===== config.mk =====
export PLATFORM = ihp-sg13g2
export DESIGN_NAME = multicycle_controller_flat
export DESIGN_NICKNAME = d
export VERILOG_FILES = /design/src/rtl/multicycle_controller_if.sv /design/src/rtl/multicycle_controller.sv /design/src/flat_wrapper.sv
export SDC_FILE = /design/constraint.sdc
export NUM_CORES = 1
export LEC_CHECK = 0
export ABC_AREA = 1
export BUFFER_PORTS_ARGS = -buffer_cell sg13g2_buf_2
export CAP_MARGIN = 20
export CORE_ASPECT_RATIO = 0.9
export CORE_MARGIN = 18
export CORE_UTILIZATION = 50
export CTS_CLUSTER_DIAMETER = 80
export DETAILED_ROUTE_END_ITERATION = 8
export GPL_TIMING_DRIVEN = 0
export PLACE_DENSITY = 0.88
export SYNTH_ARGS = -nofsm -noshare
export SYNTH_HDL_FRONTEND = slang
export SYNTH_SLANG_ARGS = --single-unit
export TNS_END_PERCENT = 10

===== constraint.sdc =====
create_clock -name clk -period 1.8 [get_ports clk]
set_clock_uncertainty 0.2 [all_clocks]
set_input_delay 0.27 -clock clk [delete_from_list [all_inputs] [get_ports clk]]
set_output_delay 0.27 -clock clk [all_outputs]
set_load 0.05 [all_outputs]

===== src/rtl/multicycle_controller_if.sv =====
// Control/status bundle between the multicycle controller (master) and its
// shared-ALU, shared-memory datapath (slave).
interface multicycle_controller_if #(
    parameter int CNT_W = 32
);
    logic [6:0]       opc;
    logic [2:0]       f3;
    logic [6:0]       f7;
    logic             zero;
    logic             mem_ready;

    logic             pc_write;
    logic             adr_src;
    logic             mem_write;
    logic             ir_write;
    logic             reg_write;
    logic [1:0]       result_src;
    logic [1:0]       alu_src_a;
    logic [1:0]       alu_src_b;
    logic [2:0]       alu_op;
    logic [2:0]       imm_src;
    logic [3:0]       state_out;
    logic             instr_done;
    logic [CNT_W-1:0] retired;
    logic             illegal;

    modport master (
        input  opc, f3, f7, zero, mem_ready,
        output pc_write, adr_src, mem_write, ir_write, reg_write,
               result_src, alu_src_a, alu_src_b, alu_op, imm_src,
               state_out, instr_done, retired, illegal
    );

    modport slave (
        output opc, f3, f7, zero, mem_ready,
        input  pc_write, adr_src, mem_write, ir_write, reg_write,
               result_src, alu_src_a, alu_src_b, alu_op, imm_src,
               state_out, instr_done, retired, illegal
    );
endinterface


===== src/rtl/multicycle_controller.sv =====
// Multicycle FSM controller for the RV32I-subset core with retired-instruction counter.
// Define MULTICYCLE_CTRL_ILLEGAL_TRAP_EN to trap illegal instructions into HALT.
module multicycle_controller #(
    parameter int CNT_W = 32
) (
    input logic                     clk,
    input logic                     rst,
    multicycle_controller_if.master bus
);
    typedef enum logic [3:0] {
        FETCH    = 4'd0,
        DECODE   = 4'd1,
        MEMADR   = 4'd2,
        MEMREAD  = 4'd3,
        MEMWB    = 4'd4,
        MEMWRITE = 4'd5,
        EXECR    = 4'd6,
        EXECI    = 4'd7,
        ALUWB    = 4'd8,
        BRANCH   = 4'd9,
        JAL      = 4'd10,
        LUI      = 4'd11,
        HALT     = 4'd12
    } state_e;

    localparam logic [2:0] ALU_ADD = 3'b000;
    localparam logic [2:0] ALU_SUB = 3'b001;
    localparam logic [2:0] ALU_AND = 3'b010;
    localparam logic [2:0] ALU_OR  = 3'b011;
    localparam logic [2:0] ALU_SLT = 3'b100;

    localparam logic [2:0] IMM_I = 3'b000;
    localparam logic [2:0] IMM_S = 3'b001;
    localparam logic [2:0] IMM_B = 3'b010;
    localparam logic [2:0] IMM_J = 3'b011;
    localparam logic [2:0] IMM_U = 3'b100;

    localparam logic [6:0] OPC_LW  = 7'd3;
    localparam logic [6:0] OPC_SW  = 7'd35;
    localparam logic [6:0] OPC_R   = 7'd51;
    localparam logic [6:0] OPC_I   = 7'd19;
    localparam logic [6:0] OPC_BR  = 7'd99;
    localparam logic [6:0] OPC_JAL = 7'd111;
    localparam logic [6:0] OPC_LUI = 7'd55;

`ifdef MULTICYCLE_CTRL_ILLEGAL_TRAP_EN
    localparam state_e ILLEGAL_NEXT = HALT;
`else
    localparam state_e ILLEGAL_NEXT = FETCH;
`endif

    state_e           state;
    state_e           state_next;
    logic [CNT_W-1:0] retired_q;
    logic             legal;
    logic [2:0]       r_alu_op;
    logic [2:0]       i_alu_op;
    logic             pc_write_raw;
    logic             ir_write_raw;
    logic             mem_write_raw;
    logic             reg_write_raw;
    logic             done_raw;

    always_comb begin
        legal = 1'b0;
        case (bus.opc)
            OPC_LW, OPC_SW:   legal = (bus.f3 == 3'd2);
            OPC_R:            legal = ((bus.f7 == 7'd0) && (bus.f3 inside {3'd0, 3'd7, 3'd6, 3'd2}))
                                   || ((bus.f7 == 7'd32) && (bus.f3 == 3'd0));
            OPC_I:            legal = bus.f3 inside {3'd0, 3'd6, 3'd2};
            OPC_BR:           legal = bus.f3 inside {3'd0, 3'd1};
            OPC_JAL, OPC_LUI: legal = 1'b1;
            default:          legal = 1'b0;
        endcase
    end

    // ALU op decode; only reached for instructions that already passed the legality check.
    always_comb begin
        r_alu_op = ALU_ADD;
        i_alu_op = ALU_ADD;
        case (bus.f3)
            3'd0:    r_alu_op = bus.f7[5] ? ALU_SUB : ALU_ADD;
            3'd7:    r_alu_op = ALU_AND;
            3'd6:    r_alu_op = ALU_OR;
            3'd2:    r_alu_op = ALU_SLT;
            default: r_alu_op = ALU_ADD;
        endcase
        case (bus.f3)
            3'd6:    i_alu_op = ALU_OR;
            3'd2:    i_alu_op = ALU_SLT;
            default: i_alu_op = ALU_ADD;
        endcase
    end

    always_comb begin
        // NOTE: every output gets a default before the case, so no path can infer a latch.
        state_next     = state;
        pc_write_raw   = 1'b0;
        ir_write_raw   = 1'b0;
        mem_write_raw  = 1'b0;
        reg_write_raw  = 1'b0;
        done_raw       = 1'b0;
        bus.adr_src    = 1'b0;
        bus.result_src = 2'b00;
        bus.alu_src_a  = 2'b00;
        bus.alu_src_b  = 2'b00;
        bus.alu_op     = ALU_ADD;
        bus.imm_src    = IMM_I;

        case (state)
            FETCH: begin
                bus.alu_src_b  = 2'b10;
                bus.result_src = 2'b10;
                pc_write_raw   = bus.mem_ready;
                ir_write_raw   = bus.mem_ready;
                if (bus.mem_ready) state_next = DECODE;
            end
            DECODE: begin
                bus.alu_src_a = 2'b01;
                bus.alu_src_b = 2'b01;
                bus.imm_src   = (bus.opc == OPC_JAL) ? IMM_J : IMM_B;
                if (!legal) begin
                    state_next = ILLEGAL_NEXT;
                end else begin
                    case (bus.opc)
                        OPC_LW, OPC_SW: state_next = MEMADR;
                        OPC_R:          state_next = EXECR;
                        OPC_I:          state_next = EXECI;
                        OPC_BR:         state_next = BRANCH;
                        OPC_JAL:        state_next = JAL;
                        OPC_LUI:        state_next = LUI;
                        default:        state_next = FETCH;
                    endcase
                end
            end
            MEMADR: begin
                bus.alu_src_a = 2'b10;
                bus.alu_src_b = 2'b01;
                bus.imm_src   = (bus.opc == OPC_SW) ? IMM_S : IMM_I;
                state_next    = (bus.opc == OPC_SW) ? MEMWRITE : MEMREAD;
            end
            MEMREAD: begin
                bus.adr_src = 1'b1;
                if (bus.mem_ready) state_next = MEMWB;
            end
            MEMWB: begin
                bus.result_src = 2'b01;
                reg_write_raw  = 1'b1;
                done_raw       = 1'b1;
                state_next     = FETCH;
            end
            MEMWRITE: begin
                bus.adr_src   = 1'b1;
                mem_write_raw = 1'b1;
                if (bus.mem_ready) begin
                    done_raw   = 1'b1;
                    state_next = FETCH;
                end
            end
            EXECR: begin
                bus.alu_src_a = 2'b10;
                bus.alu_op    = r_alu_op;
                state_next    = ALUWB;
            end
            EXECI: begin
                bus.alu_src_a = 2'b10;
                bus.alu_src_b = 2'b01;
                bus.alu_op    = i_alu_op;
                state_next    = ALUWB;
            end
            ALUWB: begin
                reg_write_raw = 1'b1;
                done_raw      = 1'b1;
                state_next    = FETCH;
            end
            BRANCH: begin
                bus.alu_src_a = 2'b10;
                bus.alu_op    = ALU_SUB;
                pc_write_raw  = ((bus.f3 == 3'd0) && bus.zero) || ((bus.f3 == 3'd1) && !bus.zero);
                done_raw      = 1'b1;
                state_next    = FETCH;
            end
            JAL: begin
                bus.alu_src_a = 2'b01;
                bus.alu_src_b = 2'b10;
                pc_write_raw  = 1'b1;
                state_next    = ALUWB;
            end
            LUI: begin
                bus.imm_src    = IMM_U;
                bus.result_src = 2'b11;
                reg_write_raw  = 1'b1;
                done_raw       = 1'b1;
                state_next     = FETCH;
            end
            HALT:    state_next = HALT;
            default: state_next = FETCH;
        endcase
    end

    // A reset cycle abandons the current instruction: no architectural write, no retire.
    assign bus.pc_write   = pc_write_raw & ~rst;
    assign bus.ir_write   = ir_write_raw & ~rst;
    assign bus.mem_write  = mem_write_raw & ~rst;
    assign bus.reg_write  = reg_write_raw & ~rst;
    assign bus.instr_done = done_raw & ~rst;
    assign bus.state_out  = state;
    assign bus.retired    = retired_q;

    always_ff @(posedge clk) begin
        // NOTE: non-blocking assignments so every register samples pre-edge values.
        if (rst) begin
            state     <= FETCH;
            retired_q <= '0;
        end else begin
            state <= state_next;
            if (done_raw) retired_q <= retired_q + CNT_W'(1);
        end
    end

`ifdef MULTICYCLE_CTRL_ILLEGAL_TRAP_EN
    logic illegal_q;

    always_ff @(posedge clk) begin
        if (rst) begin
            illegal_q <= 1'b0;
        end else if ((state == DECODE) && !legal) begin
            illegal_q <= 1'b1;
        end
    end

    assign bus.illegal = illegal_q;
`else
    assign bus.illegal = 1'b0;
`endif
endmodule


===== src/flat_wrapper.sv =====
// flat-port wrapper written by rule: the top's interface ports become plain ports
module multicycle_controller_flat 
#(
    parameter int CNT_W = 32
)
  (clk, rst, bus_opc, bus_f3, bus_f7, bus_zero, bus_mem_ready, bus_pc_write, bus_adr_src, bus_mem_write, bus_ir_write, bus_reg_write, bus_result_src, bus_alu_src_a, bus_alu_src_b, bus_alu_op, bus_imm_src, bus_state_out, bus_instr_done, bus_retired, bus_illegal);
  multicycle_controller_if #(.CNT_W(CNT_W)) bus_i ();
  input logic clk;
  input logic rst;
  input wire logic [$bits(bus_i.opc)-1:0] bus_opc;
  input wire logic [$bits(bus_i.f3)-1:0] bus_f3;
  input wire logic [$bits(bus_i.f7)-1:0] bus_f7;
  input wire logic [$bits(bus_i.zero)-1:0] bus_zero;
  input wire logic [$bits(bus_i.mem_ready)-1:0] bus_mem_ready;
  output wire logic [$bits(bus_i.pc_write)-1:0] bus_pc_write;
  output wire logic [$bits(bus_i.adr_src)-1:0] bus_adr_src;
  output wire logic [$bits(bus_i.mem_write)-1:0] bus_mem_write;
  output wire logic [$bits(bus_i.ir_write)-1:0] bus_ir_write;
  output wire logic [$bits(bus_i.reg_write)-1:0] bus_reg_write;
  output wire logic [$bits(bus_i.result_src)-1:0] bus_result_src;
  output wire logic [$bits(bus_i.alu_src_a)-1:0] bus_alu_src_a;
  output wire logic [$bits(bus_i.alu_src_b)-1:0] bus_alu_src_b;
  output wire logic [$bits(bus_i.alu_op)-1:0] bus_alu_op;
  output wire logic [$bits(bus_i.imm_src)-1:0] bus_imm_src;
  output wire logic [$bits(bus_i.state_out)-1:0] bus_state_out;
  output wire logic [$bits(bus_i.instr_done)-1:0] bus_instr_done;
  output wire logic [$bits(bus_i.retired)-1:0] bus_retired;
  output wire logic [$bits(bus_i.illegal)-1:0] bus_illegal;
  assign bus_i.opc = bus_opc;
  assign bus_i.f3 = bus_f3;
  assign bus_i.f7 = bus_f7;
  assign bus_i.zero = bus_zero;
  assign bus_i.mem_ready = bus_mem_ready;
  assign bus_pc_write = bus_i.pc_write;
  assign bus_adr_src = bus_i.adr_src;
  assign bus_mem_write = bus_i.mem_write;
  assign bus_ir_write = bus_i.ir_write;
  assign bus_reg_write = bus_i.reg_write;
  assign bus_result_src = bus_i.result_src;
  assign bus_alu_src_a = bus_i.alu_src_a;
  assign bus_alu_src_b = bus_i.alu_src_b;
  assign bus_alu_op = bus_i.alu_op;
  assign bus_imm_src = bus_i.imm_src;
  assign bus_state_out = bus_i.state_out;
  assign bus_instr_done = bus_i.instr_done;
  assign bus_retired = bus_i.retired;
  assign bus_illegal = bus_i.illegal;
  multicycle_controller #(.CNT_W(CNT_W)) u_core (.clk(clk), .rst(rst), .bus(bus_i));
endmodule

===== ihp-sg13g2_excerpts/config.mk =====
# Some lines of ihp-sg13g2/config.mk
# The design's config.mk overrides what is set with ?=.
export DONT_USE_CELLS += \
sg13g2_lgcp_1 \
sg13g2_sighold \
sg13g2_slgcp_1 \
sg13g2_dfrbp_2
export IO_PLACER_V ?= Metal2
export IO_PLACER_H ?= Metal3
export MIN_ROUTING_LAYER    ?= Metal2
export MAX_ROUTING_LAYER    ?= Metal5

===== ihp-sg13g2_excerpts/tech.lef =====
# Some lines of ihp-sg13g2/lef/sg13g2_tech.lef
LAYER Metal2
  TYPE ROUTING ;
  DIRECTION VERTICAL ;
  PITCH 0.48 ;
  WIDTH 0.20 ;
END Metal2
LAYER Metal3
  TYPE ROUTING ;
  DIRECTION HORIZONTAL ;
  PITCH 0.42 ;
  WIDTH 0.20 ;
END Metal3
LAYER Metal4
  TYPE ROUTING ;
  DIRECTION VERTICAL ;
  PITCH 0.48 ;
  WIDTH 0.20 ;
END Metal4
LAYER Metal5
  TYPE ROUTING ;
  DIRECTION HORIZONTAL ;
  PITCH 0.42 ;
  WIDTH 0.20 ;
END Metal5
# Some lines of ihp-sg13g2/lef/sg13g2_stdcell.lef
SITE CoreSite
  CLASS CORE ;
  SIZE 0.48 BY 3.78 ;
END CoreSite

===== ihp-sg13g2_excerpts/setRC.tcl =====
# Some lines of ihp-sg13g2/setRC.tcl
# kohm/um and pF/um, for estimates until the routed wires are extracted.
set_layer_rc -layer Metal2 -resistance 2.53519E-03 -capacitance 1.69121E-04
set_layer_rc -layer Metal3 -resistance 1.54329E-03 -capacitance 1.82832E-04
set_layer_rc -layer Metal4 -resistance 6.31424E-04 -capacitance 1.66454E-04
set_layer_rc -layer Metal5 -resistance 6.84051E-04 -capacitance 8.57431E-05
set_wire_rc -signal -resistance 2.07259E-03 -capacitance 1.73072E-04
set_wire_rc -clock -resistance 2.48603E-03 -capacitance 1.44812E-04

===== ihp-sg13g2_excerpts/cells.lib =====
/* Parts of the Liberty data used for synthesis and timing (excerpt, values as in the source). It
   holds, for a selection of cell families, the type with the most instances after synthesis of run
   1. Some cells of the worst setup path after layout of run 1 are included. Some of that path's
   arcs have their delay table, in full. Everything else is left out. */
/* ihp-sg13g2/lib/sg13g2_stdcell_typ_1p20V_25C.lib */
library (sg13g2_stdcell_typ_1p20V_25C) {
  delay_model : table_lookup;
  capacitive_load_unit (1,pf);
  leakage_power_unit : "1pW";
  time_unit : "1ns";
  voltage_unit : "1V";
  nom_temperature : 25;
  nom_voltage : 1.2;
  operating_conditions (sg13g2_stdcell_typ_1p20V_25C) {
    process : 1;
    temperature : 25;
    voltage : 1.2;
  }
  lu_table_template (TIMING_DELAY_7x7ds1) {
    variable_1 : input_net_transition;
    variable_2 : total_output_net_capacitance;
  }
  cell (sg13g2_a21oi_1) {
    area : 9.072;
    cell_leakage_power : 114.477;
    pin (Y) {
      direction : "output";
      function : "!((A1*A2)+B1)";
    }
    pin (A1) {
      direction : "input";
      capacitance : 0.00301392;
      rise_capacitance : 0.00298592;
      fall_capacitance : 0.00304192;
    }
    pin (A2) {
      direction : "input";
      capacitance : 0.00304949;
      rise_capacitance : 0.00309582;
      fall_capacitance : 0.00300316;
    }
    pin (B1) {
      direction : "input";
      capacitance : 0.00287829;
      rise_capacitance : 0.0029488;
      fall_capacitance : 0.00280779;
    }
  }
  cell (sg13g2_dfrbpq_1) {
    area : 48.9888;
    cell_leakage_power : 510.516;
    pin (Q) {
      direction : "output";
      function : "IQ";
    }
    pin (CLK) {
      direction : "input";
      capacitance : 0.00276968;
      rise_capacitance : 0.00296935;
      fall_capacitance : 0.00253673;
    }
    pin (D) {
      direction : "input";
      capacitance : 0.00141962;
      rise_capacitance : 0.00140953;
      fall_capacitance : 0.00142972;
    }
    pin (RESET_B) {
      direction : "input";
      capacitance : 0.00508666;
      rise_capacitance : 0.00509659;
      fall_capacitance : 0.00507838;
    }
    ff (IQ,IQN) {
      clear : "RESET_B'";
      clocked_on : "CLK";
      next_state : "D";
    }
  }
  cell (sg13g2_inv_1) {
    area : 5.4432;
    cell_leakage_power : 63.0032;
    pin (Y) {
      direction : "output";
      function : "!(A)";
    }
    pin (A) {
      direction : "input";
      capacitance : 0.00286745;
      rise_capacitance : 0.0029192;
      fall_capacitance : 0.00281571;
    }
  }
  cell (sg13g2_inv_4) {
    area : 10.8864;
    pin (Y) {
      direction : "output";
      function : "!(A)";
      timing () {
        related_pin : "A";
        timing_sense : negative_unate;
        timing_type : combinational;
        cell_fall (TIMING_DELAY_7x7ds1) {
          index_1 ("0.0186, 0.0966, 0.174, 0.3294, 0.6408, 1.263, 2.5074");
          index_2 ("0.001, 0.0936, 0.156, 0.2592, 0.432, 0.72, 1.2");
          values ( \
            "0.0162646, 0.0721143, 0.106943, 0.164463, 0.260761, 0.421334, 0.688736", \
            "0.0319803, 0.117677, 0.155566, 0.214491, 0.310953, 0.471342, 0.73874", \
            "0.0399339, 0.151627, 0.196367, 0.260684, 0.359729, 0.520436, 0.787565", \
            "0.0498548, 0.202455, 0.260076, 0.338028, 0.4494, 0.616963, 0.884761", \
            "0.0632911, 0.277363, 0.355427, 0.458509, 0.59727, 0.791468, 1.07765", \
            "0.0809626, 0.381209, 0.492814, 0.63427, 0.822692, 1.06998, 1.41155", \
            "0.10351, 0.516585, 0.67809, 0.883321, 1.14304, 1.48649, 1.93155" \
          );
        }
      }
    }
    pin (A) {
      direction : "input";
      capacitance : 0.0112211;
      rise_capacitance : 0.0114223;
      fall_capacitance : 0.0110198;
    }
  }
  cell (sg13g2_nand2_1) {
    area : 7.2576;
    cell_leakage_power : 81.2456;
    pin (Y) {
      direction : "output";
      function : "!(A*B)";
    }
    pin (A) {
      direction : "input";
      capacitance : 0.00288593;
      rise_capacitance : 0.00292764;
      fall_capacitance : 0.00284422;
    }
    pin (B) {
      direction : "input";
      capacitance : 0.00297812;
      rise_capacitance : 0.00309603;
      fall_capacitance : 0.0028602;
    }
  }
  cell (sg13g2_nor2_1) {
    area : 7.2576;
    cell_leakage_power : 82.9235;
    pin (Y) {
      direction : "output";
      function : "!(A+B)";
    }
    pin (A) {
      direction : "input";
      capacitance : 0.00304068;
      rise_capacitance : 0.00301218;
      fall_capacitance : 0.00306918;
    }
    pin (B) {
      direction : "input";
      capacitance : 0.00291906;
      rise_capacitance : 0.00299277;
      fall_capacitance : 0.00284534;
    }
  }
  cell (sg13g2_nor3_2) {
    area : 16.3296;
    pin (Y) {
      direction : "output";
      function : "!(A+B+C)";
      timing () {
        related_pin : "C";
        timing_sense : negative_unate;
        timing_type : combinational;
        cell_rise (TIMING_DELAY_7x7ds1) {
          index_1 ("0.0186, 0.0966, 0.174, 0.3294, 0.6408, 1.263, 2.5074");
          index_2 ("0.001, 0.0468, 0.078, 0.1296, 0.216, 0.36, 0.6");
          values ( \
            "0.0462979, 0.253526, 0.390759, 0.617562, 0.997037, 1.62928, 2.68308", \
            "0.0695274, 0.282839, 0.420789, 0.648393, 1.02916, 1.66096, 2.71514", \
            "0.0837911, 0.313448, 0.451341, 0.678827, 1.05892, 1.69223, 2.74592", \
            "0.103388, 0.372808, 0.514885, 0.74282, 1.1224, 1.75539, 2.80949", \
            "0.131708, 0.469908, 0.631673, 0.872589, 1.25616, 1.88833, 2.94145", \
            "0.171893, 0.606864, 0.806901, 1.08925, 1.50625, 2.1514, 3.20189", \
            "0.229713, 0.794729, 1.05377, 1.40776, 1.91268, 2.63493, 3.73142" \
          );
        }
      }
    }
    pin (A) {
      direction : "input";
      capacitance : 0.00575969;
      rise_capacitance : 0.00569391;
      fall_capacitance : 0.00582547;
    }
    pin (B) {
      direction : "input";
      capacitance : 0.0057518;
      rise_capacitance : 0.00575015;
      fall_capacitance : 0.00575344;
    }
    pin (C) {
      direction : "input";
      capacitance : 0.00557185;
      rise_capacitance : 0.00574315;
      fall_capacitance : 0.00540054;
    }
  }
}

; Cells and area after synthesis of run 1, for the excerpt's cell types
[synth_cell_usage]
columns = cell, n, total_area_um2
row1 = nor2_1, 59, 428.2
row2 = inv_1, 49, 266.7
row3 = nand2_1, 46, 333.8
row4 = dfrbpq_1, 36, 1763.6
row5 = a21oi_1, 13, 117.9
row6 = nor3_2, 2, 32.7
row7 = inv_4, 2, 21.8
row8 = types not in the excerpt (20), 105, 1008.8
row9 = total, 312, 3973.5

; Cell delays on the worst setup path of the routed design of run 1
; With extracted wires. A load is pins plus wire; the timer also models wire resistance, so a delay can differ from the table's value at that load.
[layout_launch]
kind = register to register
launch_clk_at_ns = 0.2211
[layout_path_arcs]
columns = cell, arc, edge_in_out, input_wire_delay_ns, input_transition_ns, load_pF, cell_delay_ns, out_arrival_ns
row1 = dfrbpq_2, CLK->Q, rise->rise, 0.0000, 0.0412, 0.0284, 0.2210, 0.4420
row2 = inv_4, A->Y, rise->fall, 0.0005, 0.0687, 0.0148, 0.0375, 0.4800
row3 = nor2_2, A->Y, fall->rise, 0.0002, 0.0250, 0.0201, 0.0986, 0.5789
row4 = inv_2, A->Y, rise->fall, 0.0003, 0.1023, 0.0137, 0.0583, 0.6375
row5 = nor2_2, A->Y, fall->rise, 0.0002, 0.0402, 0.0141, 0.0861, 0.7239
row6 = a21oi_2, B1->Y, rise->fall, 0.0002, 0.0798, 0.0069, 0.0449, 0.7690
row7 = nand2_2, B->Y, fall->rise, 0.0001, 0.0476, 0.0186, 0.0614, 0.8304
row8 = nand4_1, B->Y, rise->fall, 0.0004, 0.0536, 0.0118, 0.1699, 1.0007
row9 = nor3_2, C->Y, fall->rise, 0.0002, 0.1641, 0.0084, 0.1187, 1.1196
row10 = nand3_1, A->Y, rise->fall, 0.0001, 0.1065, 0.0117, 0.1431, 1.2628
row11 = nor3_2, C->Y, fall->rise, 0.0002, 0.1257, 0.0131, 0.1328, 1.3958
row12 = buf_1, A->X, rise->rise, 0.0002, 0.1261, 0.0044, 0.1008, 1.4968
row13 = nand4_1, A->Y, rise->fall, 0.0000, 0.0314, 0.0033, 0.0801, 1.5769
row14 = nor2b_1, B_N->Y, fall->fall, 0.0000, 0.0846, 0.0028, 0.0917, 1.6686
[layout_path_end]
arrival_time_ns = 1.6686
required_ns = 1.7152
setup_slack_ns = 0.0466

==> results of run 1 <==
-- final timing paths --
check	start	endpoint	slack, ps	depth (start not counted)
min reg2reg	u_core.bus.retired[31]	u_core.bus.retired[31]	90	1
max reg2reg	u_core.bus.state_out[3]	u_core.bus.retired[28]	50	13
min	u_core.bus.retired[31]	u_core.bus.retired[31]	90	1
max	u_core.bus.state_out[3]	u_core.bus.retired[28]	50	13
-- what timing repair did --
| item | CTS | global route |
|---|---|---|
| hold endpoints to repair | 0 | 0 |
| setup buffers | 6 | 19 |
| endpoints found under the setup margin | 3 | 9 |
| pin swaps | 3 | 10 |
| gates resized for setup | 2 | 19 |
-- flip-flops by register name, indices dropped and copies added, names as in the netlist --
signal                cells
u_core.bus.retired       32
u_core.bus.state_out      4
-- cells in the final DEF (no fill, tap or decap), drive strengths merged --
cell type / n
o21ai: 8
and4: 1
nor2b: 7
nor4: 1
a221oi: 2
tielo: 1
xnor2: 1
nor3: 38
nand2: 51
inv: 59
nand4: 6
nor2: 63
a21oi: 13
nand3: 16
buf: 118
and2: 2
and3: 3
tiehi: 36
nand3b: 1
dfrbpq: 36
or3: 1
-- cell families (layout without fill, tap and decap cells) --
group | after synthesis | in the layout | synth area share [%]
XOR/XNOR | 1 | 1 | 0.365
flip-flops | 36 | 36 | 44.4
buffers and inverters | 60 | 177 | 8.90
AO/OA/AOI/OAI | 23 | 23 | 5.53
AND/OR/NAND/NOR | 190 | 190 | 40.5
other | 2 | 37 | 0.365
-- worst max-delay path, delay by kind of cell, from the launching register on --
kind | cells | cell delay, ps
and+or+nand+nor | 9 | 980
DFF | 1 | 220
AOI/OAI and AO/OA | 1 | 40
buffers and inverters | 3 | 200
-- report_power, final --
| part | internal, uW | switching [uW] |
|---|---|---|
| Combinational | 65.1 | 158 |
| Sequential | 1090 | 7.80 |
| Clock | 209 | 198 |
| Total | 1370 | 364 |
-- per-stage QoR --
| step | setup WS, ps | util [%] | cells | total power, uW | TNS [ps] |
|---|---|---|---|---|---|
| after detailed placement | -98.1 | 63.2 | 423 | 1310 | -142 |
| after floorplan | -9.62 | - | 347 | 1250 | -9.62 |
| after global routing | -56.6 | 69.0 | 464 | 1780 | -286 |
| after global placement | -39.9 | 62.9 | 420 | 1310 | -39.9 |
| final | 46.6 | 69.0 | 464 | 1730 | 0 |
| after CTS | 6.00 | 66.1 | 445 | 1710 | 0 |
-- final cells by class --
class | count | area (um2) | area share (%)
plain buffers | 5 | 36.3 | 0.675
clock buffers | 12 | 152 | 2.84
clock inverters | 4 | 21.8 | 0.405
inverters | 55 | 319 | 5.94
multi-input cells | 214 | 1930 | 35.9
flip-flops and latches | 36 | 1770 | 33.0
tie cells | 37 | 269 | 5.00
repair buffers | 101 | 875 | 16.3
-- metal layers --
layer / global-route usage (%) / vias up / routed length [um]
Metal4: 0 / 0 / 353
Metal2: 22.5 / 1064 / 5460
Metal3: 11.1 / 82 / 3520
Metal1: - / 1282 / -
Metal5: 0 / - / 0
==> results_tabular.tex, run 1 <==
\begin{tabular}{lr}
\hline
Metric & Value \\
\hline
\multicolumn{2}{l}{\textbf{Cells and area}} \\
\quad Net count reported at finish & 480 \\
\quad Fraction of final layout cells with drive strength greater than 1 & between 20\% and 30\% \\
\quad Cell area after layout & 5370 um2 \\
\quad P\&R area growth vs syn & 35.3\% \\
\quad Number of diodes added for antenna fixing & 0 \\
\quad Fillcell total & between 300 and 400 \\
\multicolumn{2}{l}{\textbf{Synthesis}} \\
\quad Syn\_area\_per\_cell & 12.7 um2 \\
\quad Cell type contributing the most total cell area after synthesis & sg13g2\_dfrbpq\_1 \\
\quad Register bit count reported by yosys & 36 \\
\quad Sequential-to-total area share from yosys stat & 44.4\% \\
\quad Number of warnings issued by yosys & 1 \\
\quad Dominant synthesized flop cell & sg13g2\_dfrbpq\_1 \\
\quad Count of different cell masters after synthesis & 27 \\
\quad Most area-consuming cells after synthesis & sg13g2\_dfrbpq\_1 (44\%), sg13g2\_nor2\_1 (11\%), sg13g2\_nand2\_1 (8.4\%), sg13g2\_nor3\_1 (8.2\%), sg13g2\_inv\_1 (6.7\%) \\
\quad Synth top cells by count & sg13g2\_nor2\_1 (59), sg13g2\_inv\_1 (49), sg13g2\_nand2\_1 (46) \\
\quad Most numerous cell in the Yosys netlist & sg13g2\_nor2\_1 \\
\quad Gate Count Post-Synth & 312 \\
\quad Fraction of synthesized cell area taken by the top area cell type & 44.4\% \\
\quad Netlist area before placement & 3970 um2 \\
\multicolumn{2}{l}{\textbf{Placed design}} \\
\quad Global placement routability congestion & 0.499 \\
\quad Dpl cell area & roughly 5000 um2 \\
\quad Dpl hpwl & 7.28 mm \\
\quad Number of port buffers & 73 \\
\multicolumn{2}{l}{\textbf{STA}} \\
\quad Max-fanout violation count & 0 \\
\quad Slew of the pin with the lowest slew margin & 204 ps \\
\quad WHS & 87.3 ps \\
\quad Final-report max-slew violation count & 0 \\
\quad Clock period minus final worst setup slack & 1750 ps \\
\quad Setup violators final & 0 \\
\quad Unrepaired setup endpoints after global routing & yes \\
\quad Final Hold Violating Endpoints & 0 \\
\quad Headroom to the max-slew limit & 91.9\% \\
\quad Highest clock rate & 0.570 GHz \\
\quad Final worst-path cycle share & 97.4\% \\
\multicolumn{2}{l}{\textbf{GRT}} \\
\quad Initial antenna violation count & 0 \\
\quad Overflow after GRT & 0 \\
\quad Vias in the first global route & 2234 \\
\quad Tot GR Track Use & roughly 8\% \\
\quad Global-route wire length before repair & 14.0 mm \\
\quad Pin count of the biggest net entering global routing & 9 \\
\multicolumn{2}{l}{\textbf{Detailed routing}} \\
\quad Final WL & around 9.3 mm \\
\quad Antenna-violating nets left & 0 \\
\quad Length of the first detailed-routing pass in iterations & 5 \\
\quad Detailed router's first-iteration violation count & $\sim$100 \\
\quad Drc violations & 0 \\
\quad Number of vias in the routed layout & approximately 2400 \\
\quad Vias per inst & 5.23 \\
\quad Routed length per instance & about 20 um \\
\multicolumn{2}{l}{\textbf{Clock tree}} \\
\quad Total of hold buffers inserted after clock tree synthesis & 0 \\
\quad H-tree Lvls & 3 \\
\quad CTS clock-pin slew for the worst setup and hold paths & 40 ps \\
\quad Clock insertion delay at the later pin of the skew report & about 230 ps \\
\quad Cts bufs inserted & 9 \\
\quad Clk root buf & sg13g2\_buf\_4 \\
\quad CTS Sinks & 36 \\
\quad Clock tree from TritonCTS & built \\
\quad Worst-case clock buffer depth & 2 \\
\multicolumn{2}{l}{\textbf{Floorplan}} \\
\quad X dimension of the die & approximately 130 um \\
\quad Number of well-tap cells placed & 0 \\
\quad Core box area & between 7000 and 8000 um2 \\
\quad Initial core utilization & 51.0\% \\
\quad I/O pin cnt & 76 \\
\quad Die H & 121 um \\
\quad Die area & 15700 um2 \\
\quad Row count & 22 \\
\multicolumn{2}{l}{\textbf{Run}} \\
\quad Count of max-cap constraint violations & 0 \\
\multicolumn{2}{l}{\textbf{Critical path}} \\
\quad Cells along the critical path & inv\_4 -> nor2\_2 -> inv\_2 -> nor2\_2 -> a21oi\_2 -> nand2\_2 -> nand4\_1 -> nor3\_2 -> nand3\_1 -> nor3\_2 -> buf\_1 -> nand4\_1 -> nor2b\_1 \\
\quad Endpoint type of the worst setup path & flip-flop \\
\quad Critical path peak fanout & 4 \\
\quad Worst setup path class & reg2reg \\
\quad Required arrival time at the worst endpoint & $\sim$1700 ps \\
\quad Crit start category & flip-flop \\
\quad Slowest stage delay, CP & around 220 ps \\
\quad Arrival time at the worst endpoint & 1670 ps \\
\quad Critical-path top delay cell & sg13g2\_dfrbpq\_2 \\
\multicolumn{2}{l}{\textbf{Power and ir drop}} \\
\quad PwrDens & 322 nW/um2 \\
\quad Static power due to leakage & $\sim$0.18 uW \\
\quad Highest ir drop seen on vdd & 2.85 mV \\
\multicolumn{2}{l}{\textbf{Min path}} \\
\quad Hold Crit Class & reg2reg \\
\multicolumn{2}{l}{\textbf{Outcome}} \\
\quad Status & finished, final reports clean \\
\hline
\end{tabular}
Power figures use the tool's default switching activity.
==> run 2: changes to the inputs <==
--- a/config.mk
+++ b/config.mk
@@ -11,6 +11,7 @@
 export CORE_ASPECT_RATIO = 0.9
 export CORE_MARGIN = 18
 export CORE_UTILIZATION = 50
+export CTS_BUF_LIST = sg13g2_buf_8
 export CTS_CLUSTER_DIAMETER = 80
 export DETAILED_ROUTE_END_ITERATION = 8
 export GPL_TIMING_DRIVEN = 0
==> run 2 against run 1 <==
Global-route usage rose by 0.072 points; critical path depth did not move; wire length fell by 1.9%; first-iteration DRC count fell by 27%; sequential power barely moved.
==> results_tabular.tex, run 2 (synthesized netlist as in run 1, its figures left out) <==
\begin{tabular}{lr}
\hline
Metric & Value \\
\hline
\multicolumn{2}{l}{\textbf{Outcome}} \\
\quad Status & finished, final reports clean (unchanged) \\
\multicolumn{2}{l}{\textbf{Power and ir drop}} \\
\quad Total Power & 1920 uW (was 1730 uW) \\
\quad Static power due to leakage & 0.180 uW (about the same) \\
\quad Highest ir drop seen on vdd & 3.99 mV (was 2.85 mV) \\
\quad PwrDens & 356 nW/um2 (was 322 nW/um2) \\
\multicolumn{2}{l}{\textbf{STA}} \\
\quad Final-report max-slew violation count & 0 (unchanged) \\
\quad Final Hold Violating Endpoints & 0 (unchanged) \\
\quad Unrepaired setup endpoints after global routing & yes (unchanged) \\
\quad Clock period minus final worst setup slack & 1770 ps (was 1750 ps) \\
\quad Slew of the pin with the lowest slew margin & 200 ps (was 204 ps) \\
\quad WHS & 82.4 ps (was 87.3 ps) \\
\quad Crit path setup slack, layout & 29.8 ps (was 46.6 ps) \\
\quad Max-fanout violation count & 0 (unchanged) \\
\quad Highest clock rate & 0.565 GHz (was 0.570 GHz) \\
\quad Headroom to the max-slew limit & 92.0\% (was 91.9\%) \\
\quad Setup violators final & 0 (unchanged) \\
\quad Final worst-path cycle share & 98.3\% (was 97.4\%) \\
\multicolumn{2}{l}{\textbf{Cells and area}} \\
\quad Most frequent cells in the layout & sg13g2\_buf\_2 (75), sg13g2\_inv\_1 (55), sg13g2\_nor2\_1 (54) (was sg13g2\_buf\_2 (74), sg13g2\_inv\_1 (52), sg13g2\_nor2\_1 (52)) \\
\quad Leading cell type in the layout, fill and taps excluded & sg13g2\_buf\_2 (unchanged) \\
\quad Flip-flop count of the largest register, all copies and words added & 32 (unchanged) \\
\quad Net count reported at finish & 474 (was 480) \\
\quad Cell area after layout & 5390 um2 (was 5370 um2) \\
\quad Final standard cell utilization of the core & 69.3\% (was 69.0\%) \\
\quad P\&R area growth vs syn & 35.8\% (was 35.3\%) \\
\quad Fraction of final layout cells with drive strength greater than 1 & 27.1\% (was 27.2\%) \\
\quad Number of diodes added for antenna fixing & 0 (unchanged) \\
\multicolumn{2}{l}{\textbf{Floorplan}} \\
\quad Row count & 22 (unchanged) \\
\quad X dimension of the die & 130 um (unchanged) \\
\quad Number of well-tap cells placed & 0 (unchanged) \\
\quad Core box area & 7780 um2 (unchanged) \\
\quad Die H & 121 um (unchanged) \\
\quad I/O pin cnt & 76 (unchanged) \\
\quad Die area & 15700 um2 (unchanged) \\
\quad Initial core utilization & 51.0\% (unchanged) \\
\multicolumn{2}{l}{\textbf{Clock tree}} \\
\quad Worst-case clock buffer depth & 2 (unchanged) \\
\quad CTS Sinks & 36 (unchanged) \\
\quad Clock tree from TritonCTS & built (unchanged) \\
\quad Clock insertion delay at the later pin of the skew report & 170 ps (was 230 ps) \\
\quad Total of hold buffers inserted after clock tree synthesis & 0 (unchanged) \\
\quad Clk root buf & sg13g2\_buf\_8 (was sg13g2\_buf\_4) \\
\quad H-tree Lvls & 3 (unchanged) \\
\quad CTS clock-pin slew for the worst setup and hold paths & 30 ps (was 40 ps) \\
\quad Cts bufs inserted & 9 (unchanged) \\
\multicolumn{2}{l}{\textbf{Detailed routing}} \\
\quad Antenna-violating nets left & 0 (unchanged) \\
\quad Number of vias in the routed layout & 2370 (was 2428) \\
\quad Drc violations & 0 (unchanged) \\
\quad Final WL & 9.15 mm (was 9.33 mm) \\
\quad Routed length per instance & 20.0 um (was 20.1 um) \\
\quad Detailed router's first-iteration violation count & 76 (was 104) \\
\quad Length of the first detailed-routing pass in iterations & 6 (was 5) \\
\quad Vias per inst & 5.17 (was 5.23) \\
\multicolumn{2}{l}{\textbf{GRT}} \\
\quad Initial antenna violation count & 0 (unchanged) \\
\quad Vias in the first global route & 2235 (was 2234) \\
\quad Overflow after GRT & 0 (unchanged) \\
\quad Pin count of the biggest net entering global routing & 9 (unchanged) \\
\quad Tot GR Track Use & 8.02\% (was 7.94\%) \\
\quad Global-route wire length before repair & 14.0 mm (about the same) \\
\multicolumn{2}{l}{\textbf{Placed design}} \\
\quad Number of port buffers & 73 (unchanged) \\
\quad Global placement routability congestion & 0.499 (unchanged) \\
\quad Post-placement worst setup slack & -98.1 ps (unchanged) \\
\quad Dpl hpwl & 7.28 mm (unchanged) \\
\quad Dpl cell area & 4920 um2 (unchanged) \\
\multicolumn{2}{l}{\textbf{Critical path}} \\
\quad Arrival time at the worst endpoint & 1630 ps (was 1670 ps) \\
\quad Worst setup path class & reg2reg (unchanged) \\
\quad Endpoint type of the worst setup path & flip-flop (unchanged) \\
\quad Critical path peak fanout & 5 (was 4) \\
\quad Required arrival time at the worst endpoint & 1660 ps (was 1720 ps) \\
\quad Crit start category & flip-flop (unchanged) \\
\multicolumn{2}{l}{\textbf{Run}} \\
\quad Count of max-cap constraint violations & 0 (unchanged) \\
\multicolumn{2}{l}{\textbf{Min path}} \\
\quad Hold Crit Class & reg2reg (unchanged) \\
\hline
\end{tabular}
run 2: cell count changes in the layout (fill, tap and decap cells not counted), sizes merged:
cell / previous run / this run
buf: 118 / 109
inv: 59 / 62
run 2: per-layer routing:
| metal | vias up | GRT usage (%) | routed length (um) |
|---|---|---|---|
| Metal1 | 1280 | - | - |
| Metal2 | 1009 | 22.7 | 5350 |
| Metal3 | 81 | 11.2 | 3460 |
| Metal4 | 0 | 0.0316 | 348 |
| Metal5 | - | 0 | 0 |
run 2: worst paths after layout:
path	start	end	slack (ps)	depth (start not counted)
worst min-delay path	u_core.bus.retired[31]	u_core.bus.retired[31]	80	1
worst min register to register	u_core.bus.retired[31]	u_core.bus.retired[31]	80	1
worst max register to register	u_core.bus.state_out[3]	u_core.bus.retired[28]	30	13
worst max-delay path	u_core.bus.state_out[3]	u_core.bus.retired[28]	30	13
run 2: worst max-delay path: stages (launching register included):
cell,delay [ps]
sg13g2_dfrbpq_2,220
sg13g2_inv_4,30
sg13g2_nor2_2,100
sg13g2_inv_2,50
sg13g2_nor2_2,80
sg13g2_a21oi_2,40
sg13g2_nand2_2,60
sg13g2_nand4_1,190
sg13g2_nor3_2,130
sg13g2_nand3_1,140
sg13g2_nor3_2,130
sg13g2_buf_1,100
sg13g2_nand4_1,80
sg13g2_nor2b_1,90
run 2: timing repair:
item | 4_1_cts | 5_1_grt
endpoints found under the setup margin | 3 | 9
hold endpoints to repair | 0 | 0
setup buffers | 6 | 13
resized for setup | 3 | 16
pin swaps | 3 | 9
run 2: power breakdown:
group	total (uW)	internal (uW)	switching, uW
Clock	607	378	229
Sequential	1100	1100	8.17
Combinational	208	59.1	149
run 2: metrics by stage:
| step | cells | setup TNS [ps] |
|---|---|---|
| 3_3_place_gp | 420 | -39.9 |
| 6_report | 458 | 0 |
| 4_1_cts | 445 | 0 |
| 2_1_floorplan | 347 | -9.62 |
| 3_5_place_dp | 423 | -142 |
| 5_1_grt | 458 | -293 |
run 2: final cells by class:
type                       instances  area, um2
buffer                             5       36.3
clock buffer                       9        212
clock inverter                     7       38.1
fill                             386       2390
inverter                          55        319
multi-input combinational        214       1920
sequential                        36       1770
tie                               37        269
timing repair buffer              95        833
==> run 3: changes to the inputs <==
--- a/config.mk
+++ b/config.mk
@@ -16,6 +16,7 @@
 export DETAILED_ROUTE_END_ITERATION = 8
 export GPL_TIMING_DRIVEN = 0
 export PLACE_DENSITY = 0.88
+export RECOVER_POWER = 100
 export SYNTH_ARGS = -nofsm -noshare
 export SYNTH_HDL_FRONTEND = slang
 export SYNTH_SLANG_ARGS = --single-unit
==> run 3 against run 2 <==
Hold slack worse by 1.9 ps; first-iteration DRC count is 5.3% higher; via count is 0.17% higher; fmax hardly changed; largest cell class unchanged; register-to-register slack hardly changed; critical endpoint unchanged; combinational power hardly changed; sequential power hardly changed.
==> results_tabular.tex, run 3 (synthesized netlist as in run 1, its figures left out) <==
\begin{tabular}{lr}
\hline
Metric & Value \\
\hline
\multicolumn{2}{l}{\textbf{Power and ir drop}} \\
\quad Comb power frac & 10.8\% (was 10.9\%) \\
\quad Net load switching power & 389 uW (was 386 uW) \\
\quad PwrDens & 360 nW/um2 (was 356 nW/um2) \\
\quad Highest ir drop seen on vdd & 3.47 mV (was 3.99 mV) \\
\quad Total Power & 1920 uW (about the same) \\
\quad Int Power & 1530 uW (about the same) \\
\quad Clk network pwr share & 31.8\% (was 31.6\%) \\
\quad Switching fraction of total power & 20.3\% (was 20.1\%) \\
\quad Static power due to leakage & 0.179 uW (was 0.180 uW) \\
\quad Seq pwr share & 57.4\% (was 57.5\%) \\
\multicolumn{2}{l}{\textbf{Clock tree}} \\
\quad Total of hold buffers inserted after clock tree synthesis & 0 (unchanged) \\
\quad CTS clock-pin slew for the worst setup and hold paths & 30 ps (about the same) \\
\quad Worst-case clock buffer depth & 2 (unchanged) \\
\quad Clock insertion delay at the later pin of the skew report & 170 ps (about the same) \\
\quad CTS Sinks & 36 (unchanged) \\
\quad Clock tree from TritonCTS & built (unchanged) \\
\quad Clk root buf & sg13g2\_buf\_8 (unchanged) \\
\quad H-tree Lvls & 3 (unchanged) \\
\quad Cts bufs inserted & 9 (unchanged) \\
\multicolumn{2}{l}{\textbf{STA}} \\
\quad Unrepaired setup endpoints after global routing & yes (unchanged) \\
\quad Max-fanout violation count & 0 (unchanged) \\
\quad Final-report max-slew violation count & 0 (unchanged) \\
\quad Slew of the pin with the lowest slew margin & 239 ps (was 200 ps) \\
\quad Highest clock rate & 0.565 GHz (about the same) \\
\quad Setup violators final & 0 (unchanged) \\
\quad Final worst-path cycle share & 98.3\% (about the same) \\
\quad Headroom to the max-slew limit & 90.5\% (was 92.0\%) \\
\quad WHS & 80.5 ps (was 82.4 ps) \\
\quad Setup TNS & 0 ps (unchanged) \\
\quad Final Hold Violating Endpoints & 0 (unchanged) \\
\quad Clock period minus final worst setup slack & 1770 ps (about the same) \\
\multicolumn{2}{l}{\textbf{Floorplan}} \\
\quad X dimension of the die & 130 um (unchanged) \\
\quad Core box area & 7780 um2 (unchanged) \\
\quad Number of well-tap cells placed & 0 (unchanged) \\
\quad Initial core utilization & 51.0\% (unchanged) \\
\quad Die area & 15700 um2 (unchanged) \\
\quad Die H & 121 um (unchanged) \\
\quad I/O pin cnt & 76 (unchanged) \\
\quad Row count & 22 (unchanged) \\
\multicolumn{2}{l}{\textbf{Placed design}} \\
\quad Global placement routability congestion & 0.499 (unchanged) \\
\quad Placed cells & 423 (unchanged) \\
\quad Number of port buffers & 73 (unchanged) \\
\quad Dpl hpwl & 7.28 mm (unchanged) \\
\multicolumn{2}{l}{\textbf{Critical path}} \\
\quad Slowest stage delay, CP & 220 ps (about the same) \\
\quad R2R Path Start & u\_core.bus.state\_out[3] (unchanged) \\
\quad Required arrival time at the worst endpoint & 1660 ps (about the same) \\
\quad Critical path peak fanout & 5 (unchanged) \\
\quad Crit start category & flip-flop (unchanged) \\
\quad R2R setup slack & 30 ps (about the same) \\
\quad Worst setup path class & reg2reg (unchanged) \\
\quad Capture point of the worst path & u\_core.bus.retired[28] (unchanged) \\
\quad Arrival time at the worst endpoint & 1630 ps (about the same) \\
\quad Endpoint type of the worst setup path & flip-flop (unchanged) \\
\quad Cells along the critical path & inv\_4 -> nor2\_2 -> inv\_2 -> nor2\_2 -> a21oi\_2 -> nand2\_2 -> nand4\_1 -> nor3\_2 -> nand3\_1 -> nor3\_2 -> buf\_1 -> nand4\_1 -> nor2b\_1 (unchanged) \\
\quad Worst-case reg-to-reg path depth & 13 (unchanged) \\
\quad Capture instance of the worst register-to-register path & u\_core.bus.retired[28] (unchanged) \\
\quad Beginning of the critical path & u\_core.bus.state\_out[3] (unchanged) \\
\quad Critical-path top delay cell & sg13g2\_dfrbpq\_2 (unchanged) \\
\multicolumn{2}{l}{\textbf{Cells and area}} \\
\quad Non-filler cells in the finished layout & 458 (unchanged) \\
\quad Final standard cell utilization of the core & 68.5\% (was 69.3\%) \\
\quad Number of diodes added for antenna fixing & 0 (unchanged) \\
\quad Fraction of final layout cells with drive strength greater than 1 & 19.7\% (was 27.1\%) \\
\quad Net count reported at finish & 474 (unchanged) \\
\quad Most frequent cells in the layout & sg13g2\_buf\_1 (58), sg13g2\_inv\_1 (55), sg13g2\_nor2\_1 (54) (was sg13g2\_buf\_2 (75), sg13g2\_inv\_1 (55), sg13g2\_nor2\_1 (54)) \\
\quad Flip-flop count of the largest register, all copies and words added & 32 (unchanged) \\
\quad Leading cell type in the layout, fill and taps excluded & sg13g2\_buf\_1 (was sg13g2\_buf\_2) \\
\quad P\&R area growth vs syn & 34.2\% (was 35.8\%) \\
\quad Fillcell total & 405 (was 386) \\
\multicolumn{2}{l}{\textbf{Detailed routing}} \\
\quad Drc violations & 0 (unchanged) \\
\quad Antenna-violating nets left & 0 (unchanged) \\
\quad Vias per inst & 5.18 (was 5.17) \\
\quad Final WL & 9.17 mm (was 9.15 mm) \\
\quad Amount of wire on Metal4 after detailed routing & 374 um (was 348 um) \\
\quad Wire length on Metal3 & 3.44 mm (was 3.46 mm) \\
\quad Length of the first detailed-routing pass in iterations & 6 (unchanged) \\
\quad Number of vias in the routed layout & 2374 (was 2370) \\
\quad Wl on Metal2 & 5.35 mm (about the same) \\
\quad Detailed router's first-iteration violation count & 80 (was 76) \\
\quad Routed length per instance & 20.0 um (about the same) \\
\multicolumn{2}{l}{\textbf{GRT}} \\
\quad Initial antenna violation count & 0 (unchanged) \\
\quad Global-route wire length before repair & 14.0 mm (unchanged) \\
\quad Tot GR Track Use & 8.02\% (unchanged) \\
\quad Vias in the first global route & 2235 (unchanged) \\
\quad Pin count of the biggest net entering global routing & 9 (unchanged) \\
\quad Overflow after GRT & 0 (unchanged) \\
\multicolumn{2}{l}{\textbf{Min path}} \\
\quad Hold path start & u\_core.bus.retired[31] (unchanged) \\
\quad Hold Crit Class & reg2reg (unchanged) \\
\multicolumn{2}{l}{\textbf{Outcome}} \\
\quad Status & finished, final reports clean (unchanged) \\
\multicolumn{2}{l}{\textbf{Run}} \\
\quad Count of max-cap constraint violations & 0 (unchanged) \\
\hline
\end{tabular}
[run 3: worst min path at each step]
stage	slack [ps]	cells after the start	endpoint
finish	80	1	u_core.bus.retired[31]
global route	100	1	u_core.bus.retired[31]
CTS	80	1	u_core.bus.retired[31]
detailed placement	80	1	u_core.bus.retired[31]
global placement	70	1	u_core.bus.retired[31]
floorplan	200	2	u_core.bus.state_out[2]
[run 3: timing repair]
action	4_1_cts	5_1_grt
gates cloned	0	0
endpoints found under the setup margin	3	9
setup buffers	6	13
pin swaps	3	9
gates resized for setup	3	16
[run 3: area by class of cell]
cell class	count	area [um2]	area share [%]
multi-input combinational	214	1920	35.9
sequential	36	1770	33.2
timing repair buffer	95	771	14.5
inverter	55	319	5.99
tie	37	269	5.04
clock buffer	9	212	3.98
clock inverter	7	38.1	0.715
buffer	5	36.3	0.681
[run 3: power by group through the flow]
stage	Clock, uW	Combinational (uW)	Sequential [uW]
after global routing	649	226	1100
after CTS	619	199	1100
after floorplan	0	121	1130
after detailed placement	0	199	1110
after global placement	0	195	1110
final	610	207	1100
[run 3: routing by layer]
layer / global-route usage (%) / up-vias / share of wire [%]
Metal3: 11.2 / 91 / 38
Metal2: 22.7 / 1007 / 58
Metal5: 0 / - / 0
Metal1: - / 1276 / -
Metal4: 0.0316 / 0 / 4.1
[run 3: critical path, delay by kind of cell (launching register included)]
family | cells | cell delay, ps
buffers and inverters | 3 | 180
AO/OA/AOI/OAI | 1 | 40
AND/OR/NAND/NOR | 9 | 1000
flip-flops | 1 | 220
[run 3: per-stage QoR]
| stage | area [um2] | setup WS, ps |
|---|---|---|
| final | 5330 | 31.2 |
| after global routing | 5330 | -72.0 |
| after detailed placement | 4920 | -98.1 |
| after global placement | 4900 | -39.9 |
| after floorplan | 4230 | -9.62 |
| after CTS | 5230 | 2.85 |
